<file path="config.mk">
export PLATFORM = ihp-sg13g2
export DESIGN_NAME = chunked_seq_adder
export DESIGN_NICKNAME = d
export VERILOG_FILES = /design/src/rtl/chunked_seq_adder.sv
export SDC_FILE = /design/constraint.sdc
export NUM_CORES = 1
export LEC_CHECK = 0
export ABC_CLOCK_PERIOD_IN_PS = 1800
export BUFFER_PORTS_ARGS = -buffer_cell sg13g2_buf_2
export CAP_MARGIN = 10
export CORE_ASPECT_RATIO = 1.25
export CORE_UTILIZATION = 40
export DETAILED_ROUTE_END_ITERATION = 10
export RECOVER_POWER = 50
export SYNTH_ARGS = -nofsm -noshare
export SYNTH_HDL_FRONTEND = slang
export SYNTH_SLANG_ARGS = --single-unit
</file>
<file path="constraint.sdc">
create_clock -name clk -period 1.8 [get_ports clk]
set_input_delay 0.18 -clock clk [delete_from_list [all_inputs] [get_ports clk]]
set_output_delay 0.18 -clock clk [all_outputs]
set_load 0.1 [all_outputs]
</file>
<file path="src/rtl/chunked_seq_adder.sv">
// -----------------------------------------------------------------------------
// chunked_seq_adder
//   Multi-cycle add/subtract unit. A WIDTH-bit operation is carried out over
//   NCH = WIDTH/CHUNK clocks through a single CHUNK-bit ripple-carry stage,
//   with the inter-chunk carry held in a register.
//
// Parameters
//   WIDTH  operand/result width (positive multiple of CHUNK)
//   CHUNK  bits processed per clock
//
// Ports
//   clk    in   rising-edge clock
//   rst    in   synchronous active-high reset
//   start  in   request a new operation (sampled only while idle)
//   x, y   in   operands, captured on an accepted start
//   cin    in   carry-in (add) / borrow modifier (sub), captured on start
//   sub    in   0 = add, 1 = subtract, captured on start
//   busy   out  high while an operation is in progress
//   done   out  one-cycle pulse when s/co/ovf are valid
//   s      out  result (lower chunks fill progressively while busy)
//   co     out  carry out of bit WIDTH-1 (for subtract: 1 = no borrow)
//   ovf    out  two's-complement signed overflow
// -----------------------------------------------------------------------------
module chunked_seq_adder #(
  parameter int WIDTH = 16,
  parameter int CHUNK = 4
) (
  input  logic             clk,
  input  logic             rst,
  input  logic             start,
  input  logic [WIDTH-1:0] x,
  input  logic [WIDTH-1:0] y,
  input  logic             cin,
  input  logic             sub,
  output logic             busy,
  output logic             done,
  output logic [WIDTH-1:0] s,
  output logic             co,
  output logic             ovf
);

  localparam int NCH = WIDTH / CHUNK;
  // Keep the chunk index at least one bit wide so CHUNK == WIDTH still works.
  localparam int KW  = (NCH > 1) ? $clog2(NCH) : 1;
  localparam logic [KW-1:0] K_LAST = KW'(NCH - 1);

  typedef enum logic {IDLE, RUN} state_t;

  state_t           state_q, state_d;
  logic [WIDTH-1:0] a_q, a_d;
  logic [WIDTH-1:0] b_q, b_d;       // already inverted when subtracting
  logic             carry_q, carry_d;
  logic [KW-1:0]    k_q, k_d;
  logic [WIDTH-1:0] s_q, s_d;
  logic             co_q, co_d;
  logic             ovf_q, ovf_d;
  logic             done_q, done_d;

  logic             accept;
  logic [CHUNK-1:0] a_ch [NCH];
  logic [CHUNK-1:0] b_ch [NCH];
  logic [CHUNK-1:0] a_cur, b_cur;
  logic [CHUNK-1:0] sum_ch;
  logic [CHUNK:0]   rc;

  assign accept = (state_q == IDLE) && start;

  // Split the captured operands into chunks; the chunk index picks one.
  for (genvar gi = 0; gi < NCH; gi++) begin : g_slice
    assign a_ch[gi] = a_q[gi*CHUNK +: CHUNK];
    assign b_ch[gi] = b_q[gi*CHUNK +: CHUNK];
  end

  assign a_cur = a_ch[k_q];
  assign b_cur = b_ch[k_q];

  // The single CHUNK-bit ripple-carry stage shared by all chunk cycles.
  assign rc[0] = carry_q;
  for (genvar gi = 0; gi < CHUNK; gi++) begin : g_ripple
    assign sum_ch[gi] = a_cur[gi] ^ b_cur[gi] ^ rc[gi];
    assign rc[gi+1]   = (a_cur[gi] & b_cur[gi]) | (rc[gi] & (a_cur[gi] ^ b_cur[gi]));
  end

  // Result chunks: cleared on acceptance, written when their turn comes,
  // otherwise held.
  for (genvar gi = 0; gi < NCH; gi++) begin : g_result
    assign s_d[gi*CHUNK +: CHUNK] =
      accept                                   ? '0     :
      ((state_q == RUN) && (k_q == KW'(gi)))   ? sum_ch :
                                                 s_q[gi*CHUNK +: CHUNK];
  end

  always_comb begin
    state_d = state_q;
    a_d     = a_q;
    b_d     = b_q;
    carry_d = carry_q;
    k_d     = k_q;
    co_d    = co_q;
    ovf_d   = ovf_q;
    done_d  = 1'b0;
    case (state_q)
      IDLE: begin
        if (start) begin
          // Subtraction is x + ~y + 1; cin flips that final +1 into a borrow.
          a_d     = x;
          b_d     = y ^ {WIDTH{sub}};
          carry_d = cin ^ sub;
          k_d     = '0;
          state_d = RUN;
        end
      end
      RUN: begin
        carry_d = rc[CHUNK];
        k_d     = k_q + 1'b1;
        if (k_q == K_LAST) begin
          // sum_ch[CHUNK-1] is the result MSB on the final chunk.
          state_d = IDLE;
          k_d     = '0;
          co_d    = rc[CHUNK];
          ovf_d   = (a_q[WIDTH-1] == b_q[WIDTH-1]) && (sum_ch[CHUNK-1] != a_q[WIDTH-1]);
          done_d  = 1'b1;
        end
      end
      default: state_d = IDLE;
    endcase
  end

  always_ff @(posedge clk) begin
    if (rst) begin
      state_q <= IDLE;
      a_q     <= '0;
      b_q     <= '0;
      carry_q <= 1'b0;
      k_q     <= '0;
      s_q     <= '0;
      co_q    <= 1'b0;
      ovf_q   <= 1'b0;
      done_q  <= 1'b0;
    end else begin
      state_q <= state_d;
      a_q     <= a_d;
      b_q     <= b_d;
      carry_q <= carry_d;
      k_q     <= k_d;
      s_q     <= s_d;
      co_q    <= co_d;
      ovf_q   <= ovf_d;
      done_q  <= done_d;
    end
  end

  assign busy = (state_q == RUN);
  assign done = done_q;
  assign s    = s_q;
  assign co   = co_q;
  assign ovf  = ovf_q;

endmodule

</file>
==> flow_summary.json, run 1 <==
{
  "cap_violations": 0,
  "rrSetupSlack_ns": 0.14,
  "drv_slew": 0,
  "timing.rr.end": "s[3]$_SDFFE_PP0P_",
  "hold_start": "rst",
  "grt_max_degree": 9,
  "syn-cell-area_mm2": 0.00523,
  "path_clk_slew_ns": 0.06,
  "rows": 33,
  "rr_startpoint": "k_q[0]$_SDFFE_PP0P_",
  "portBuffers": 56,
  "nets": 467,
  "placed_area_mm2": 0.00607,
  "drive_gt1_frac": 0.112,
  "gr-usage-all-layers": 0.0609,
  "drt-total-wl_um": 9520,
  "synth_top_area_frac": 0.515,
  "ctsHoldBuffers": 0,
  "hold_violations": 0,
  "clock_sinks": 55,
  "area_growth_pct": 17.9,
  "io_pins": 57,
  "dieHeight_um": 163,
  "crit_fanout": 8,
  "h-tree-depth": 3,
  "top_layer": "Metal4",
  "worstPathArrival_ns": 1.77,
  "critPathLaunch": "k_q[0]$_SDFFE_PP0P_",
  "root_buffer": "buf_4",
  "ir_drop_v": 0.00431,
  "crit_path_end_kind": "register",
  "wl_metal3_um": 3860,
  "globalplace.congestion": 0.485,
  "status": "complete, no violations",
  "post-route-min-period_ns": 1.66,
  "hold_path_depth": 2,
  "max_slew_margin": 0.831,
  "drt_iter0_drc": 102,
  "route.detailed.drc": 0,
  "grt_pass1_wl_um": 15200,
  "dp_hpwl_um": 7780,
  "ys_seq_elements": 55,
  "clock_latency_ns": 0.24,
  "n_tap_cell": 0,
  "antenna_left": 0,
  "grt_pass1_vias": 2430,
  "p_per_area_mw_per_mm2": 399,
  "min_to": "b_q[4]$_SDFFE_PP0P_",
  "avgSynthCellArea_um2": 17.2,
  "drv_fanout": 0,
  "synth_cell_types": 27,
  "coreArea_mm2": 0.0127,
  "overflow": 0,
  "crit_type": "register to register",
  "finalCritPeriodShare": 0.922,
  "die_w_um": 137,
  "route.metal4.wl_um": 113,
  "worst_pin_slew_ns": 0.423,
  "wl_metal2_um": 5550,
  "yosys_warnings": 1,
  "vias": 2285,
  "holdCritPathClass": "input port to register",
  "fmax_mhz": 603,
  "setup_tns_ns": 0,
  "grt_setup_unrepaired": "no",
  "firstDrtPassIters": 4,
  "yosys.area.top_type": "dfrbpq_1",
  "diodes": 0,
  "finalSetupViolations": 0,
  "cts_setup_buffers": 0,
  "clock_path_buffers": 2,
  "avgRoutedWirePerCell_um": 22.2,
  "stdcell_area_mm2": 0.00617,
  "yosysSeqAreaShare": 0.515,
  "cts_buffers": 9,
  "tritoncts": "built",
  "cts_resized": 0,
  "die_area_mm2": 0.0224,
  "synth_area_leaders": "dfrbpq_1, nand2_1, a21oi_1",
  "reg2regPathDepth": 8,
  "routed_via_density": 5.33,
  "cp-start-kind": "register",
  "finalClockSkew_ns": 0.00835,
  "cp.required_ns": 1.91,
  "fillers": 781,
  "leakage_nw": 422,
  "start_util": 0.412,
  "synthCells": 304,
  "antenna_found_initial": 0
}
## per-layer routing
metal | GRT usage | vias up
Metal2 | 0.167 | 993
Metal4 | 0 | 0
Metal5 | 0 | -
Metal1 | - | 1275
Metal3 | 0.0876 | 17
## through the flow
stage                util  std cells  hold slack (ns)  total power [mW]  worst slack (ns)
finish              0.486        429           0.0894              2.46             0.141
global route        0.486        429           0.0724              2.55            0.0321
CTS                 0.489        429           0.0750              2.48             0.146
detailed placement  0.478        419            0.290              2.05             0.169
global placement    0.478        419            0.287              2.04             0.251
floorplan               -        358            0.277              1.97             0.384
## placed cells by master, fill, tap and decap left out, types with 2 or more instances in the layout
cell and n:
and2_1 4, xor2_1 16, tiehi 55, nor3_1 19, nand2b_1 3, inv_1 3, o21ai_1 7, nand3_1 10
xnor2_1 7, or2_1 2, buf_2 36, nand2_1 54, nor2b_1 4, mux4_1 8, buf_4 10, buf_1 44
a221oi_1 2, a22oi_1 2, dfrbpq_1 55, nor2_1 43, a21oi_1 39
## worst max path at each step
| stage | endpoint | slack [ns] | cells past startpoint |
|---|---|---|---|
| floorplan | ovf$_SDFFE_PP0P_ | 0.38 | 8 |
| global placement | s[7]$_SDFFE_PP0P_ | 0.25 | 8 |
| detailed placement | s[3]$_SDFFE_PP0P_ | 0.17 | 8 |
| CTS | s[3]$_SDFFE_PP0P_ | 0.15 | 8 |
| global route | s[3]$_SDFFE_PP0P_ | 0.03 | 8 |
| finish | s[3]$_SDFFE_PP0P_ | 0.14 | 8 |
## area by class of cell
type / count / area, um2 / share of cell area
Sequential cell: 55 / 2690 / 0.437
Multi-Input combinational cell: 226 / 2270 / 0.368
Timing Repair Buffer: 81 / 660 / 0.107
Tie cell: 55 / 399 / 0.0647
Clock buffer: 9 / 131 / 0.0212
Inverter: 2 / 10.9 / 0.00176
Clock inverter: 1 / 5.44 / 0.000882
## worst max-delay path, cell delays in order, from the launching register on
cell	delay, ns
dfrbpq_1	0.25
buf_4	0.19
mux4_1	0.29
xnor2_1	0.18
inv_1	0.06
a221oi_1	0.22
buf_1	0.15
nand3_1	0.10
a21oi_1	0.09
## cells by family (layout without fill, tap and decap cells)
| kind of cell | after synthesis | in the layout | synth area share |
|---|---|---|---|
| compound gates | 51 | 51 | 0.0918 |
| xor+xnor | 23 | 23 | 0.0638 |
| buf+inv | 22 | 93 | 0.0499 |
| flops | 55 | 55 | 0.515 |
| mux | 8 | 8 | 0.0582 |
| other cells | 1 | 55 | 0.00139 |
| simple gates | 144 | 144 | 0.220 |
## cell usage after synthesis (all sizes together)
cell    count
and2        4
and3        1
a21oi      39
nand2      54
mux4        8
a221oi      2
o21ai       7
tiehi       1
xnor2       7
inv         2
and4        1
dfrbpq     55
nor2       44
nor3       20
or2         2
a21o        1
nor2b       4
xor2       16
or3         1
a22oi       2
nand3      10
buf        20
nand2b      3
## state kept, by name, indices dropped and copies added (netlist names)
register,count
done,1
ovf,1
s,16
a_q,16
busy,1
carry_q,1
k_q,2
b_q,16
co,1
## where the power goes
part / switching (mW) / internal (mW)
registers: 0.0255 / 1.72
logic: 0.168 / 0.113
clock network: 0.251 / 0.186
Power figures use the tool's default switching activity.
==> run 2: changes to the inputs <==
--- a/config.mk
+++ b/config.mk
@@ -5,12 +5,15 @@
 export SDC_FILE = /design/constraint.sdc
 export NUM_CORES = 1
 export LEC_CHECK = 0
-export ABC_CLOCK_PERIOD_IN_PS = 1800
+export ABC_CLOCK_PERIOD_IN_PS = 1600
 export BUFFER_PORTS_ARGS = -buffer_cell sg13g2_buf_2
 export CAP_MARGIN = 10
+export CELL_PAD_IN_SITES_DETAIL_PLACEMENT = 1
+export CELL_PAD_IN_SITES_GLOBAL_PLACEMENT = 1
 export CORE_ASPECT_RATIO = 1.25
 export CORE_UTILIZATION = 40
 export DETAILED_ROUTE_END_ITERATION = 10
+export PLACE_DENSITY_LB_ADDON = 0.1
 export RECOVER_POWER = 50
 export SYNTH_ARGS = -nofsm -noshare
 export SYNTH_HDL_FRONTEND = slang
==> constraint.sdc (replaced) <==
create_clock -name clk -period 1.6 [get_ports clk]
set_input_delay 0.16 -clock clk [delete_from_list [all_inputs] [get_ports clk]]
set_output_delay 0.16 -clock clk [all_outputs]
set_load 0.1 [all_outputs]
==> run 2 against run 1 <==
Effect of this change: clock power increased by 13%; cell count is 1.9% higher; combinational power increased by 18%; critical path type unchanged; cell area grew 1.4%; global-route usage up 0.55 points; clock skew fell by 0.0046 ns; setup slack got worse by 0.067 ns; first-iteration DRC count did not move; fmax grew 8.7%.
==> flow_summary.json, run 2 (synthesized netlist as in run 1, its figures left out) <==
{
  "cp-start-kind": "register",
  "diodes": 0,
  "ir_drop_v": 0.00545,
  "hold_path_depth": 3,
  "cp.required_ns": 1.71,
  "seq_power_share": 0.704,
  "setup_tns_ns": 0,
  "io_pins": 57,
  "antenna_found_initial": 0,
  "worstPathArrival_ns": 1.64,
  "fillers": 916,
  "globalplace.congestion": 0.497,
  "pwr-share-comb": 0.119,
  "final_common_cell": "tiehi",
  "fmax_mhz": 655,
  "min_to": "a_q[6]$_SDFFE_PP0P_",
  "hold_start": "x[6]",
  "root_buffer": "buf_4",
  "grt_util_metal2": 0.182,
  "route.detailed.drc": 0,
  "rr_startpoint": "k_q[0]$_SDFFE_PP0P_",
  "intPower_mw": 2.28,
  "stdcell_area_mm2": 0.00626,
  "timing.hold.ws_ns": 0.0868,
  "multi_input_area_mm2": 0.00228,
  "antenna_left": 0,
  "holdCritPathClass": "input port to register",
  "placed_area_mm2": 0.00608,
  "grt_pass1_vias": 2547,
  "grtUsagemetal3": 0.0958,
  "grt_max_degree": 9,
  "dieHeight_um": 163,
  "vias": 2329,
  "drv_slew": 0,
  "finalSetupViolations": 0,
  "worst_pin_slew_ns": 0.433,
  "start_util": 0.412,
  "grt_setup_unrepaired": "no",
  "h-tree-depth": 3,
  "grt_most_used_layer": "Metal2",
  "rrSetupSlack_ns": 0.07,
  "coreArea_mm2": 0.0127,
  "drv_fanout": 0,
  "drive_gt1_frac": 0.124,
  "gr-usage-all-layers": 0.0664,
  "clock_path_buffers": 2,
  "avgRoutedWirePerCell_um": 23.6,
  "crit_fanout": 4,
  "overflow": 0,
  "tritoncts": "built",
  "cts_buffers": 9,
  "cap_violations": 0,
  "portBuffers": 56,
  "stdcell_count": 437,
  "final_core_utilization": 0.493,
  "reg2regPathDepth": 8,
  "p_switching_mw": 0.510,
  "path_clk_slew_ns": 0.05,
  "firstDrtPassIters": 4,
  "finalCritPeriodShare": 0.954,
  "timing.rr.end": "s[3]$_SDFFE_PP0P_",
  "hold_violations": 0,
  "drt_iter0_drc": 102,
  "final_cell_mix": "tiehi, nand2_1, dfrbpq_1, buf_1, nor2_1",
  "p_per_area_mw_per_mm2": 445,
  "die_area_mm2": 0.0224,
  "max_slew_margin": 0.827,
  "sw_frac_of_total": 0.183,
  "clock_latency_ns": 0.24,
  "nets": 475,
  "n_tap_cell": 0,
  "dp_hpwl_um": 8370,
  "total_power_mw": 2.79,
  "leakage_nw": 382,
  "status": "complete, no violations",
  "setup_ws_ns": 0.0737,
  "grt_pass1_wl_um": 16500,
  "ctsHoldBuffers": 0,
  "pwr-share-clk": 0.177,
  "clock_sinks": 55,
  "rows": 33,
  "place_inst": 421,
  "crit_path_end_kind": "register",
  "area_growth_pct": 19.5,
  "crit_type": "register to register",
  "dp_slack_ns": 0.0532,
  "die_w_um": 137,
  "drt-total-wl_um": 10300,
  "seq_area_mm2": 0.00270,
  "routed_via_density": 5.33,
  "grt_use_metal4": 0,
  "finalClockSkew_ns": 0.00375,
  "post-route-min-period_ns": 1.53
}
-- run 2: critical path, cell delays in order, from the launching register on --
cell      delay [ns]
dfrbpq_1        0.21
buf_2           0.14
mux4_1          0.29
buf_1           0.11
and2_1          0.08
a221oi_1        0.24
buf_2           0.16
nand3_1         0.08
a21oi_1         0.09
-- run 2: metal layers --
metal   wire length [um]  vias up
Metal1                 -     1286
Metal2              6200     1035
Metal3              4110        8
Metal4                13        0
Metal5                 0        -
-- run 2: how the worst max path moves through the flow --
stage	start	endpoint	slack, ns
CTS	k_q[0]$_SDFFE_PP0P_	s[3]$_SDFFE_PP0P_	0.04
global placement	k_q[0]$_SDFFE_PP0P_	s[7]$_SDFFE_PP0P_	0.12
finish	k_q[0]$_SDFFE_PP0P_	s[3]$_SDFFE_PP0P_	0.07
global route	k_q[0]$_SDFFE_PP0P_	s[11]$_SDFFE_PP0P_	0.005
floorplan	k_q[0]$_SDFFE_PP0P_	ovf$_SDFFE_PP0P_	0.18
detailed placement	k_q[0]$_SDFFE_PP0P_	s[3]$_SDFFE_PP0P_	0.05
-- run 2: timing repair --
action	CTS	global route
setup buffers	0	6
hold endpoints to repair	0	0
setup endpoints to repair	0	6
resized for setup	0	8
-- run 2: cell type report --
cell class,count,area share
sequential,55,0.431
multi-input combinational,226,0.365
clock inverter,1,0.000870
tie,55,0.0638
inverter,2,0.00174
timing repair buffer,89,0.117
clock buffer,9,0.0209
-- run 2: power by group through the flow --
stage          logic [mW]  registers (mW)  clock network, mW
4_1_cts             0.325            1.96              0.509
3_5_place_dp        0.324            1.99                  0
2_1_floorplan       0.218            2.00                  0
3_3_place_gp        0.316            1.99                  0
5_1_grt             0.373            1.96              0.558
6_report            0.332            1.96              0.492
==> run 3: changes to the inputs <==
--- a/config.mk
+++ b/config.mk
@@ -5,13 +5,14 @@
 export SDC_FILE = /design/constraint.sdc
 export NUM_CORES = 1
 export LEC_CHECK = 0
+export ABC_AREA = 1
 export ABC_CLOCK_PERIOD_IN_PS = 1600
 export BUFFER_PORTS_ARGS = -buffer_cell sg13g2_buf_2
 export CAP_MARGIN = 10
 export CELL_PAD_IN_SITES_DETAIL_PLACEMENT = 1
 export CELL_PAD_IN_SITES_GLOBAL_PLACEMENT = 1
 export CORE_ASPECT_RATIO = 1.25
-export CORE_UTILIZATION = 40
+export CORE_UTILIZATION = 35
 export DETAILED_ROUTE_END_ITERATION = 10
 export PLACE_DENSITY_LB_ADDON = 0.1
 export RECOVER_POWER = 50
==> run 3 against run 2 <==
Effect of this change: power increased by 2.7%; clock skew increased by 0.0024 ns; via count increased by 0.60%; wire length increased by 1.3%; combinational power increased by 12%; highest routed layer unchanged; clock power increased by 2%.
==> flow_summary.json, run 3 <==
{
  "grt_pass1_wl_um": 16400,
  "yosys.area.top_type": "dfrbpq_1",
  "setup_ws_ns": 0.112,
  "yosysMostFrequentCell": "o21ai_1",
  "ys_seq_elements": 55,
  "timing.rr.end": "s[3]$_SDFFE_PP0P_",
  "leakage_nw": 477,
  "fmax_mhz": 672,
  "holdCritPathClass": "input port to register",
  "antenna_found_initial": 0,
  "yosys_warnings": 1,
  "n_tap_cell": 0,
  "reg2regPathDepth": 12,
  "vias": 2343,
  "start_util": 0.356,
  "hold_violations": 0,
  "h-tree-depth": 3,
  "avgSynthCellArea_um2": 16.3,
  "synth_cell_types": 24,
  "grt_max_degree": 9,
  "drt-total-wl_um": 10500,
  "finalClockSkew_ns": 0.00614,
  "drv_fanout": 0,
  "cap_violations": 0,
  "dieHeight_um": 169,
  "clock_path_buffers": 2,
  "routed_via_density": 5.17,
  "coreArea_mm2": 0.0141,
  "overflow": 0,
  "post-route-min-period_ns": 1.49,
  "grt_pass1_vias": 2575,
  "rows": 35,
  "firstDrtPassIters": 4,
  "die_w_um": 142,
  "p_per_area_mw_per_mm2": 460,
  "io_pins": 57,
  "dp_slack_ns": 0.0342,
  "synthCells": 309,
  "diodes": 0,
  "cp-start-kind": "register",
  "status": "complete, no violations",
  "dp_hpwl_um": 8470,
  "worstPathArrival_ns": 1.61,
  "root_buffer": "buf_4",
  "nets": 491,
  "hold_start": "x[9]",
  "ir_drop_v": 0.00882,
  "avgRoutedWirePerCell_um": 23.1,
  "clock_sinks": 55,
  "portBuffers": 56,
  "route.metal4.wl_um": 148,
  "wl_metal2_um": 6230,
  "synthTopCellsByCount": "o21ai_1, dfrbpq_1, a21oi_1",
  "wl_metal3_um": 4080,
  "drive_gt1_frac": 0.201,
  "finalCritPeriodShare": 0.930,
  "drv_slew": 0,
  "clock_latency_ns": 0.24,
  "antenna_left": 0,
  "min_to": "a_q[9]$_SDFFE_PP0P_",
  "rr_startpoint": "k_q[0]$_SDFFE_PP0P_",
  "syn-cell-area_mm2": 0.00502,
  "globalplace.congestion": 0.473,
  "area_growth_pct": 23.8,
  "crit_fanout": 6,
  "die_area_mm2": 0.0240,
  "worst_pin_slew_ns": 0.416,
  "finalSetupViolations": 0,
  "gr-usage-all-layers": 0.0619,
  "final_cell_mix": "o21ai_1, buf_2, tiehi, dfrbpq_1, a21oi_1",
  "final_core_utilization": 0.441,
  "rrSetupSlack_ns": 0.11,
  "drt_iter0_drc": 102,
  "synth_top_area_frac": 0.536,
  "final_common_cell": "o21ai_1",
  "ys.flop_type": "dfrbpq_1",
  "yosysSeqAreaShare": 0.536,
  "tritoncts": "built",
  "route.detailed.drc": 0,
  "ctsHoldBuffers": 0,
  "synth_area_leaders": "dfrbpq_1, o21ai_1, a21oi_1",
  "max_slew_margin": 0.834,
  "cp.required_ns": 1.72,
  "crit_type": "register to register",
  "hold_path_depth": 3,
  "cts_buffers": 9,
  "path_clk_slew_ns": 0.05,
  "crit_path_end_kind": "register"
}
[run 3: changes by cell type after synthesis, moves of 4 or more]
| cell | change |
|---|---|
| o21ai_1 | +53 |
| nor2_1 | -33 |
| xor2_1 | -15 |
| nand2_1 | -29 |
| nand2_2 | +9 |
| mux4_1 | -8 |
| a21oi_1 | +11 |
| inv_1 | +30 |
| buf_4 | -4 |
| xnor2_1 | +13 |
| nor3_1 | -17 |
| nor2_2 | +5 |
[run 3: power breakdown]
part	total (mW)	internal, mW	switching, mW
Sequential	1.99	1.95	0.0388
Combinational	0.373	0.134	0.240
Clock	0.501	0.209	0.291
Total	2.86	2.29	0.569
[run 3: worst max-delay path, stage by stage, from the launching register on]
cell      delay [ns]
dfrbpq_2        0.22
buf_1           0.08
buf_1           0.09
nand2_2         0.11
buf_1           0.10
o21ai_1         0.10
a221oi_1        0.10
xor2_1          0.15
inv_1           0.05
nand3_1         0.12
nand2_2         0.08
buf_4           0.11
a21oi_1         0.06
[run 3: cell type report]
type	instances	area [um2]
fill	1011	7880
tie	55	399
inverter	33	181
timing repair buffer	95	816
sequential	55	2700
multi-input combinational	205	1990
clock inverter	1	5.44
clock buffer	9	131
[run 3: logic make-up after synthesis]
group / count (synthesis) / share of synthesized area
AO/OA/AOI/OAI: 118 / 0.220
other: 1 / 0.00144
buffers and inverters: 48 / 0.0686
AND/OR/NAND/NOR: 66 / 0.113
XOR/XNOR: 21 / 0.0607
flip-flops: 55 / 0.536
[run 3: how the worst max path moves through the flow]
| stage | depth (start not counted) | slack [ns] | endpoint | start |
|---|---|---|---|---|
| after floorplan | 6 | 0.27 | ovf$_SDFFE_PP0P_ | busy$_SDFF_PP0_ |
| after global placement | 14 | 0.09 | ovf$_SDFFE_PP0P_ | k_q[1]$_SDFFE_PP0P_ |
| after detailed placement | 14 | 0.03 | ovf$_SDFFE_PP0P_ | k_q[1]$_SDFFE_PP0P_ |
| after CTS | 14 | 0.009 | ovf$_SDFFE_PP0P_ | k_q[1]$_SDFFE_PP0P_ |
| after global routing | 17 | -0.02 | carry_q$_SDFFE_PP0P_ | k_q[0]$_SDFFE_PP0P_ |
| final | 12 | 0.11 | s[3]$_SDFFE_PP0P_ | k_q[0]$_SDFFE_PP0P_ |
[run 3: timing repair]
item                                    in CTS  in global routing
resized for setup                            0                  6
endpoints found under the setup margin       0                 11
hold endpoints to repair                     0                  0
setup buffers                                0                 11
[run 3: metal layers]
| metal | track usage | vias up | part of all wire |
|---|---|---|---|
| Metal3 | 0.0889 | 16 | 0.39 |
| Metal1 | - | 1321 | - |
| Metal4 | 0 | 0 | 0.014 |
| Metal5 | 0 | - | 0 |
| Metal2 | 0.167 | 1006 | 0.60 |
[run 3: through the flow]
step / setup TNS (ns) / cell area, um2 / instances / power [mW] / hold slack [ns]
6_report: 0 / 6220 / 453 / 2.86 / 0.0740
5_1_grt: -0.0939 / 6220 / 453 / 2.99 / 0.0434
4_1_cts: 0 / 6100 / 442 / 2.87 / 0.0636
3_5_place_dp: 0 / 5970 / 432 / 2.37 / 0.310
3_3_place_gp: 0 / 5970 / 432 / 2.36 / 0.307
2_1_floorplan: 0 / 5420 / 363 / 2.25 / 0.216
